## src/rtl/rs_bank.sv

```systemverilog
// Age-ordered reservation station: a collapsing queue of renamed instructions.
// The queue snoops the CDB and issues the oldest fully-ready entry to its functional unit.
module rs_bank #(
  parameter int DEPTH      = 4,
  parameter int DATA_WIDTH = 32,
  parameter int TAG_WIDTH  = 3,
  parameter int OP_WIDTH   = 4
) (
  input  logic                         clk_in,
  input  logic                         rst_in,
  input  logic                         valid_in,
  input  logic [OP_WIDTH-1:0]          opcode_in,
  input  logic [TAG_WIDTH-1:0]         rob_idx_in,
  input  logic [DATA_WIDTH-1:0]        V_i_in,
  input  logic [DATA_WIDTH-1:0]        V_j_in,
  input  logic [TAG_WIDTH-1:0]         Q_i_in,
  input  logic [TAG_WIDTH-1:0]         Q_j_in,
  input  logic                         i_ready_in,
  input  logic                         j_ready_in,
  input  logic                         cdb_valid_in,
  input  logic [TAG_WIDTH-1:0]         cdb_tag_in,
  input  logic [DATA_WIDTH-1:0]        cdb_data_in,
  input  logic                         fu_ready_in,
  input  logic                         flush_in,
  output logic [DATA_WIDTH-1:0]        rval1_out,
  output logic [DATA_WIDTH-1:0]        rval2_out,
  output logic [OP_WIDTH-1:0]          opcode_out,
  output logic [TAG_WIDTH-1:0]         rob_idx_out,
  output logic                         issue_valid_out,
  output logic                         free_out,
  output logic [$clog2(DEPTH+1)-1:0]   count_out
);

  localparam int CW = $clog2(DEPTH+1);

  typedef struct packed {
    logic                  busy;
    logic [OP_WIDTH-1:0]   op;
    logic [TAG_WIDTH-1:0]  rob;
    logic                  ri;
    logic [TAG_WIDTH-1:0]  qi;
    logic [DATA_WIDTH-1:0] vi;
    logic                  rj;
    logic [TAG_WIDTH-1:0]  qj;
    logic [DATA_WIDTH-1:0] vj;
  } entry_t;

  entry_t                r_q [DEPTH];
  logic [CW-1:0]         r_count;
  logic                  r_issue;
  logic [DATA_WIDTH-1:0] r_rval1;
  logic [DATA_WIDTH-1:0] r_rval2;
  logic [OP_WIDTH-1:0]   r_opcode;
  logic [TAG_WIDTH-1:0]  r_rob;

  entry_t                w_nxt [DEPTH];
  entry_t                w_up  [DEPTH];
  entry_t                w_new;
  entry_t                w_sel_e;
  logic [DEPTH-1:0]      w_shift;
  logic                  w_found;
  logic                  w_issue;
  logic                  w_free;
  logic                  w_disp;
  logic [CW-1:0]         w_wr_pos;

  assign w_free   = (r_count < CW'(DEPTH));
  assign w_disp   = valid_in && w_free;
  assign w_issue  = fu_ready_in && w_found;
  assign w_wr_pos = r_count - CW'(w_issue);

  // Oldest eligible slot wins; w_shift marks it and every younger slot.
  always_comb begin
    w_found = 1'b0;
    w_shift = '0;
    w_sel_e = '0;
    for (int unsigned k = 0; k < DEPTH; k++) begin
      if (!w_found && r_q[k].busy && r_q[k].ri && r_q[k].rj) begin
        w_found = 1'b1;
        w_sel_e = r_q[k];
      end
      w_shift[k] = w_found;
    end
  end

  always_comb begin
    w_new      = '0;
    w_new.busy = 1'b1;
    w_new.op   = opcode_in;
    w_new.rob  = rob_idx_in;
    w_new.ri   = i_ready_in;
    w_new.qi   = Q_i_in;
    w_new.vi   = V_i_in;
    w_new.rj   = j_ready_in;
    w_new.qj   = Q_j_in;
    w_new.vj   = V_j_in;
    if (cdb_valid_in && !i_ready_in && Q_i_in == cdb_tag_in) begin
      w_new.ri = 1'b1;
      w_new.vi = cdb_data_in;
    end
    if (cdb_valid_in && !j_ready_in && Q_j_in == cdb_tag_in) begin
      w_new.rj = 1'b1;
      w_new.vj = cdb_data_in;
    end
  end

  // Collapse first, then wake the (possibly shifted) entry, then overlay the dispatch.
  always_comb begin
    w_up  = '{default: '0};
    w_nxt = '{default: '0};
    for (int unsigned k = 0; k < DEPTH - 1; k++) begin
      w_up[k] = r_q[k+1];
    end
    for (int unsigned k = 0; k < DEPTH; k++) begin
      w_nxt[k] = (w_issue && w_shift[k]) ? w_up[k] : r_q[k];
      if (cdb_valid_in && w_nxt[k].busy && !w_nxt[k].ri && w_nxt[k].qi == cdb_tag_in) begin
        w_nxt[k].ri = 1'b1;
        w_nxt[k].vi = cdb_data_in;
      end
      if (cdb_valid_in && w_nxt[k].busy && !w_nxt[k].rj && w_nxt[k].qj == cdb_tag_in) begin
        w_nxt[k].rj = 1'b1;
        w_nxt[k].vj = cdb_data_in;
      end
      if (w_disp && CW'(k) == w_wr_pos) begin
        w_nxt[k] = w_new;
      end
    end
  end

  always_ff @(posedge clk_in or negedge rst_in) begin
    if (!rst_in) begin
      for (int unsigned k = 0; k < DEPTH; k++) begin
        r_q[k] <= '0;
      end
      r_count  <= '0;
      r_issue  <= 1'b0;
      r_rval1  <= '0;
      r_rval2  <= '0;
      r_opcode <= '0;
      r_rob    <= '0;
    end else if (flush_in) begin
      for (int unsigned k = 0; k < DEPTH; k++) begin
        r_q[k] <= '0;
      end
      r_count <= '0;
      r_issue <= 1'b0;
    end else begin
      r_q     <= w_nxt;
      r_count <= r_count + CW'(w_disp) - CW'(w_issue);
      r_issue <= w_issue;
      if (w_issue) begin
        r_rval1  <= w_sel_e.vi;
        r_rval2  <= w_sel_e.vj;
        r_opcode <= w_sel_e.op;
        r_rob    <= w_sel_e.rob;
      end
    end
  end

  assign rval1_out       = r_rval1;
  assign rval2_out       = r_rval2;
  assign opcode_out      = r_opcode;
  assign rob_idx_out     = r_rob;
  assign issue_valid_out = r_issue;
  assign free_out        = w_free;
  assign count_out       = r_count;

endmodule

```

## config.mk

```make
export PLATFORM = asap7
export DESIGN_NAME = rs_bank
export DESIGN_NICKNAME = d
export VERILOG_FILES = /design/src/rtl/rs_bank.sv
export SDC_FILE = /design/constraint.sdc
export NUM_CORES = 1
export LEC_CHECK = 0
export BUFFER_PORTS_ARGS = -buffer_cell BUFx2_ASAP7_75t_R
export CORE_UTILIZATION = 50
export CORNER = BC
export CTS_CLUSTER_DIAMETER = 15
export CTS_CLUSTER_SIZE = 28
export DETAILED_ROUTE_END_ITERATION = 12
export HOLD_SLACK_MARGIN = 10.0
export MAX_ROUTING_LAYER = M5
export PLACE_DENSITY_LB_ADDON = 0.12
export SLEW_MARGIN = 5
export SYNTH_ARGS = -nofsm -noshare
export SYNTH_HDL_FRONTEND = slang
export SYNTH_SLANG_ARGS = --single-unit
```

## constraint.sdc

```tcl
# times in ps, capacitances in fF
create_clock -name clk_in -period 810 [get_ports clk_in]
set_input_delay 40.5 -clock clk_in [delete_from_list [all_inputs] [get_ports clk_in]]
set_output_delay 40.5 -clock clk_in [all_outputs]
set_load 5 [all_outputs]
```

* Yosys cells after proc, flatten, opt, wreduce, memory -nomap -nowiden *
Index checks and enable logic that the tools add are counted.

storage, ports and cells
  register bits after elaboration = 395
  input port bits = 120
  output and inout bits = 76
  word-level logic and storage cells = 171

cells by class
  $add $sub $neg = 3
  magnitude comparators = 1
  equal/unequal tests = 13
  mux-type cells = 39
  bitwise logic cells = 1
  reduce and logical (&&, ||, !) cells = 72

operators with widths
  cell                                                             number
  80-bit 2-to-1 mux                                                8
  32-bit 2-to-1 mux                                                10
  320-bit 2-to-1 mux                                               1
  79-bit 2-to-1 mux                                                4
  1-bit logical AND                                                45
  4-bit nonzero test                                               8
  3-bit == test                                                    10
  1-bit 2-to-1 mux                                                 15
  1-bit zero test                                                  13
  3-bit nonzero test                                               4
  2-bit by 3-bit == test with 1-bit output (first input constant)  2
  3-bit by 1-bit subtractor with 3-bit output                      2
  3-bit by 1-bit adder with 3-bit output                           1
  1-bit by 3-bit == test with 1-bit output (first input constant)  1
  3-bit zero test                                                  1
  3-bit < comparator (second input constant)                       1
  3-bit 2-to-1 mux                                                 1
  2-bit AND reduction                                              1
  1-bit NOT                                                        1

* Depth between registers and ports, before layout *
Gate-level depths: netlist of run 1.

  depth in word-level cells = 27
  depth in mapped cells = 11
  gate-level depth less buffers = 8

* Least setup slack after synthesis of run 1 *
Ideal clock, no wire load.

  kind = register to register
  start point = reg r_q[275] in the netlist's numbering
  end point = reg r_q[162] in the netlist's numbering
  setup time = 14.9 ps
  data arrival time = 280.4 ps
  data required time = 795.1 ps
  slack = 514.7 ps
  stages on the path, launching flop included = 10
  buffers on the path = 2
  clock period less this slack = 295.3 ps
  cells stage by stage = DFFASRHQNx1 > OA33x2 > BUFx4f > OR3x1 > NAND3x1 > AOI211x1 > NAND2x2 > AND4x2 > BUFx6f > AO32x1

on the way
  cells in the longest elaborated chain, start to end = 26
  elaborated cells between the ends (all ways) = 32
  classes of those cells = 1 x add/sub; 2 x eq/ne; 8 x mux; 21 x reduce/logical

RTL lines
  what                                                                                                  line  RTL
  from (decl)                                                                                           48    entry_t r_q [DEPTH];
  from (signal assigned)                                                                                148   r_q <= w_nxt;
  1-bit logical AND (*)                                                                                 78    if (!w_found && r_q[k].busy && r_q[k].ri && r_q[k].rj) begin
  1-bit 2-to-1 mux (*)                                                                                  78
  1-bit zero test                                                                                       78
  1-bit logical AND (3 in a row)                                                                        78
  1-bit 2-to-1 mux (*)                                                                                  78
  parallel branches: the longest is 19 deep, another holds 3-bit by 1-bit subtractor with 3-bit output  -

Every way passes the cells marked *. The select of a mux whose other input is x is not followed.
A chain may end at the register's enable or synchronous reset.

* Final worst setup path of run 1 *
  start point = reg r_q[311] in the netlist's numbering
  end point = reg r_q[128] in the netlist's numbering

on the way
  cells in the longest elaborated chain, start to end = 27
  elaborated cells between the ends (all ways) = 33
  classes of those cells = 1 x add/sub; 2 x eq/ne; 8 x mux; 22 x reduce/logical

RTL lines
  what                                                                                                  line
  1-bit logical AND (*) (2 in a row)                                                                    78
  1-bit 2-to-1 mux (*)                                                                                  78
  1-bit zero test                                                                                       78
  1-bit logical AND (3 in a row)                                                                        78
  1-bit 2-to-1 mux (*)                                                                                  78
  1-bit zero test                                                                                       78
  1-bit logical AND (3 in a row)                                                                        78
  1-bit 2-to-1 mux (*)                                                                                  78
  parallel branches: the longest is 14 deep, another holds 3-bit by 1-bit subtractor with 3-bit output  -

Marked as above.

==> flow_summary.toml, run 1 <==
[timing]
fin_crit_sh = 0.680
timing.fmax_ghz = 1.82
finalCriticalPeriod_ps = 551
rsz0062_at_grt = "false"
timing.hold.ws_ps = 12.1
slew-limit-headroom = 0.0880
setup_violations = 0
tns_ps = 0
clock_skew_ps = 12.5
slew_violations = 0
tightestPinTransition_ps = 292
final_hold_viol_count = 0

[placed_design]
dp_hpwl_mm = 7.45
port_buffers = 195
place_congestion = 0.676

[cts]
ctsResizeCount = 0
cts_inserted_buffers = 18
htree_levels = 1
cts_buffer_depth = 3
cts.sinks = 395
cts_tree = "done"
cts_root_buffer = "BUFx8"
clk_latency_ps = 77
path_clk_slew_ps = 22

[logic_synthesis]
yosysTopAreaCellShare = 0.380
yosysWarnings = 1
synth.distinct_cells = 42
synth-adder-area-share = 0.000517
synth_compound_area_frac = 0.356
synthTopCellsByArea = "DFFASRHQNx1 (38%), BUFx2 (6.1%), AOI21x1 (6.0%)"
synth_xor_area_frac = 0.00569
ys_seq_elements = 395
ys_seq_area_frac = 0.380
yosysTopAreaCell = "DFFASRHQNx1"
yosys.area_share.simple = 0.149
synth_comb_area_leader = "compound AO/OA/AOI/OAI gates"
async_flop_share = 1.00
ys_dominant_reg_cell = "DFFASRHQNx1"
synth_area_per_cell_um2 = 0.136
syn_inst = 2896
synth_area_um2 = 394

[routing]
wl_m3_mm = 6.03
firstDrtPassIters = 5
wl_m4_mm = 2.23
dr_total_vias = 34000
viasPerCell = 9.45
final_antenna_net_count = 0
drt_wl_total_mm = 12.7
m2Wirelength_mm = 4.10
wire_per_inst_um = 3.53
first_iter_violations = 1180
drc = 0

[power]
p_leak_uw = 0.217
powerDensity_mw_per_mm2 = 5290
ir_drop_uv = 2890

[floorplan]
dieArea_um2 = 905
num_rows = 103
die_w_um = 30.1
initial_utilization = 0.506
die_h_um = 30.1
pin_count = 196
coreArea_um2 = 779

[grt]
grt_pass1_wl_mm = 18.1
track_usage = 0.212
grt_start_max_net_pins = 122
grt_overflow_total = 0
grt_pass1_vias = 29100

[final_layout]
n_antenna_cell = 0
fill_cells = 4139
drive_above_1_share = 0.303
syn2layout_area_growth_pct = 8.70
final_nets = 3463

[worst_hold_path]
hold_depth = 3
hold_end = "r_q[9]"
min_from = "cdb_data_in[9]"
hold_class = "primary input to flip-flop"

[setup_path]
critical_path.max_fanout = 57
crit_type = "flip-flop to flip-flop"
rr_startpoint = "r_q[311]"
end_kind = "flip-flop"
reg2reg_slack_ps = 259
cp_data_arrival_time_ps = 607
worstSetupStartpointType = "flip-flop"
r2r_cells = 8
cp_data_required_time_ps = 866
worst_r2r_endpoint = "r_q[128]"

[job]
drv_cap = 0

[status]
status = "finished clean"
-- cells by family (layout without fill, tap and decap cells) --
group           Yosys count  in the layout
compound gates         1117           1117
buf+inv                 737            789
simple gates            631            631
flops                   395            395
xor+xnor                 14             14
fa+ha+maj                 1              1
other cells               1            395
-- worst max-delay path: stages, from the launching register on --
cell,delay (ps)
DFFASRHQNx1,56
NOR3x1,80
OA31x2,80
BUFx3,53
AO21x1,25
NAND2x1,67
AND4x1,46
OA21x2,56
AO32x1,31
-- sequential cells by signal, summed over array words and instances (netlist names) --
name	count
opcode_out	4
rval1_out	32
issue_valid_out	1
rob_idx_out	3
r_q	320
rval2_out	32
count_out	3
-- how the worst max path moves through the flow --
stage	end	cells past startpoint	start
4_1_cts	r_q[96]	8	r_q[275]
2_1_floorplan	r_q[162]	9	r_q[275]
5_1_grt	r_q[99]	8	r_q[311]
3_3_place_gp	r_q[99]	8	r_q[311]
3_5_place_dp	r_q[94]	8	r_q[311]
6_report	r_q[128]	8	r_q[311]
-- area by class of cell --
type	instances	area, µm²	area share
clock buffer	19	5.66	0.0132
timing repair buffer	379	28.8	0.0671
sequential	395	150	0.349
tie	395	17.3	0.0403
multi-input combinational	1763	202	0.471
clock inverter	1	0.554	0.00129
inverter	390	17.1	0.0399
tap	258	7.52	0.0175
-- through the flow --
step	util	total power (µW)	std cells	instance area [µm²]	setup slack, ps
after global placement	0.529	1780	3435	412	284
final	0.550	2270	3600	429	259
after CTS	0.549	2250	3592	428	272
after floorplan	-	1590	3290	412	515
after global routing	0.550	2330	3600	429	249
after detailed placement	0.529	1790	3435	412	282
-- synth_stat cells, types with 66 or more instances --
library cell / n
AND2x2: 171
AO221x1: 133
AO22x1: 66
AO32x1: 169
AOI21x1: 204
BUFx2: 329
DFFASRHQNx1: 395
INVx1: 389
NAND2x1: 101
OA211x2: 136
OA21x2: 154
OA222x2: 71
OAI21x1: 76
OR3x1: 181
-- where the power goes --
part	total, µW	leakage (µW)	internal (µW)	switching (µW)
Sequential	907	0.0424	769	138
Clock	460	0.00601	202	258
Combinational	900	0.168	362	538
-- per-layer routing --
metal,track usage,part of all wire
M2,0.391,0.32
M3,0.329,0.47
M4,0.0504,0.18
M5,0.0264,0.028
M6,-,0
M7,-,0
-- cell usage in the layout, fill, tap and decap left out, types with 15 or more instances in the layout --
cell type / n
OAI21x1: 76
DFFASRHQNx1: 395
AO211x2: 34
AND3x1: 15
TIEHIx1: 395
OR4x1: 17
OR3x1: 180
NAND2x1: 97
BUFx3: 31
INVx1: 387
AO21x1: 56
AO221x1: 133
AND4x1: 27
AO32x1: 169
AOI21x1: 204
OA211x2: 136
AND2x2: 171
NOR2x1: 20
OA21x2: 154
OA222x2: 71
AND5x1: 36
BUFx16f: 16
BUFx2: 339
AO22x1: 66
OR5x1: 34
-- what timing repair did --
| item | 4_1_cts | 5_1_grt |
|---|---|---|
| endpoints found under the hold margin | 244 | 12 |
| endpoints found under the setup margin | 0 | 0 |
| hold buffers | 137 | 8 |
| setup buffers | 0 | 0 |
(Power assumes the default switching activity.)
==> run 2: changes to the inputs <==
Clock period 810 ps to 495 ps, I/O delays scaled along.
==> run 2 against run 1 <==
Compared with the run above:
- count of clock-buffer cells in the layout unchanged
- non-clock buffer count up 256
- routed wire length rose by 8.0%
- register-to-register slack got worse by 190 ps
- first-iteration DRC count up 0.51%
- cell count up 7.1%
- setup slack worse by 190 ps
==> flow_summary.toml, run 2 (same netlist as run 1, synthesis figures left out) <==
[power]
power_frac_seq = 0.389
switching_share = 0.414
powerDensity_mw_per_mm2 = 8500
internal_power_uw = 2230
power_switching_uw = 1580
p_clk_frac = 0.200
combPwrFrac = 0.411
p_leak_uw = 0.232
ir_drop_uv = 4050

[job]
drv_cap = 0

[final_layout]
fin_util = 0.575
syn2layout_area_growth_pct = 13.7
multi_input_area_um2 = 202
final_common_cell = "BUFx2"
n_antenna_cell = 0
fill_cells = 4147
finish.instance_area_um2 = 448
drive_above_1_share = 0.352
seq_area_um2 = 150
layout_common_cells = "BUFx2 (561), DFFASRHQNx1 (395), TIEHIx1 (395), INVx1 (387), AOI21x1 (204)"
largest_reg_flops = 320
final_nets = 3719
largest_register = "r_q"

[timing]
setup_violations = 0
tns_ps = 0
tightestPinTransition_ps = 263
timing.fmax_ghz = 2.33
rsz0062_at_grt = "false"
slew_violations = 0
final_hold_viol_count = 0
clock_skew_ps = 10.0
finalCriticalPeriod_ps = 430
slew-limit-headroom = 0.180
fin_crit_sh = 0.868

[routing]
wire_per_inst_um = 3.56
drc = 0
first_iter_violations = 1186
drt_wl_total_mm = 13.7
viasPerCell = 9.38
final_antenna_net_count = 0
dr_total_vias = 36200
firstDrtPassIters = 4

[floorplan]
num_rows = 103
die_w_um = 30.1
pin_count = 196
dieArea_um2 = 905
coreArea_um2 = 779
initial_utilization = 0.506
die_h_um = 30.1

[grt]
grt_pass1_vias = 31100
busiest_layer = "M2"
use_m4 = 0.0558
track_usage = 0.230
grt_use_m3 = 0.359
grt_start_max_net_pins = 103
grt_pass1_wl_mm = 19.6
grt_overflow_total = 0
grt.m2_usage = 0.418

[cts]
cts_inserted_buffers = 18
cts_root_buffer = "BUFx8"
cts.sinks = 395
path_clk_slew_ps = 28
htree_levels = 1
postCtsHoldBufs = 365
cts_tree = "done"
cts_setup_buffers = 0
clk_latency_ps = 74
cts_buffer_depth = 3

[worst_hold_path]
hold_depth = 4
hold_class = "primary input to flip-flop"
hold_end = "r_q[21]"
min_from = "cdb_data_in[21]"

[setup_path]
cp_data_arrival_time_ps = 485
r2r_cells = 7
worstSetupStartpointType = "flip-flop"
critical_path.max_fanout = 32
end_kind = "flip-flop"
crit_type = "flip-flop to flip-flop"
rr_startpoint = "r_q[275]"
worst_r2r_endpoint = "r_q[97]"
critPathLaunch = "r_q[275]"
cp_data_required_time_ps = 550
reg2reg_slack_ps = 65

[placed_design]
port_buffers = 195
placed_area_um2 = 415
place_congestion = 0.681
dp_hpwl_mm = 7.57

[status]
status = "finished clean"
[run 2: cell types whose count changed in the layout (fill, tap and decap cells not counted)]
cell    change
BUFx8       +1
BUFx6f      +8
BUFx3      +25
BUFx2     +222
[run 2: cell type report]
| type | instances | area share |
|---|---|---|
| clock buffer | 19 | 0.0126 |
| clock inverter | 1 | 0.00124 |
| inverter | 390 | 0.0382 |
| multi-input combinational | 1763 | 0.451 |
| sequential | 395 | 0.334 |
| tap | 258 | 0.0168 |
| tie | 395 | 0.0385 |
| timing repair buffer | 635 | 0.108 |
[run 2: worst max path at each step]
stage,end,slack (ps),cells after the start
4_1_cts,r_q[101],81,7
2_1_floorplan,r_q[162],200,9
3_5_place_dp,r_q[95],90,7
5_1_grt,r_q[288],67,10
3_3_place_gp,r_q[97],93,7
6_report,r_q[97],65,7
[run 2: through the flow]
stage | std cells | hold slack (ps) | setup slack, ps | total power [µW]
3_5_place_dp | 3468 | 37.5 | 90.4 | 2930
5_1_grt | 3856 | 10.0 | 67.0 | 3890
3_3_place_gp | 3468 | 37.2 | 93.3 | 2910
2_1_floorplan | 3290 | 7.85 | 200 | 2610
6_report | 3856 | 9.55 | 65.5 | 3810
4_1_cts | 3853 | 10.1 | 80.7 | 3770
[run 2: routing by layer]
metal / up-vias / routed length, µm
M2: 19900 / 4260
M4: 377 / 2500
M7: - / 0
M1: 11700 / -
M5: 0 / 422
M6: 0 / 0
M3: 4228 / 6560
[run 2: worst max-delay path: stages (launching register included)]
cell         delay (ps)
DFFASRHQNx1          58
OA33x2               64
AOI21x1              61
XNOR2x2              36
AND4x2               17
OR3x1                30
OAI21x1              85
OA211x2              42
[run 2: power groups by stage]
stage               sequential [µW]  combinational, µW  clock, µW
global route                   1500               1610        788
floorplan                      1470               1140          0
global placement               1500               1410          0
CTS                            1480               1540        758
finish                         1480               1560        763
detailed placement             1510               1420          0
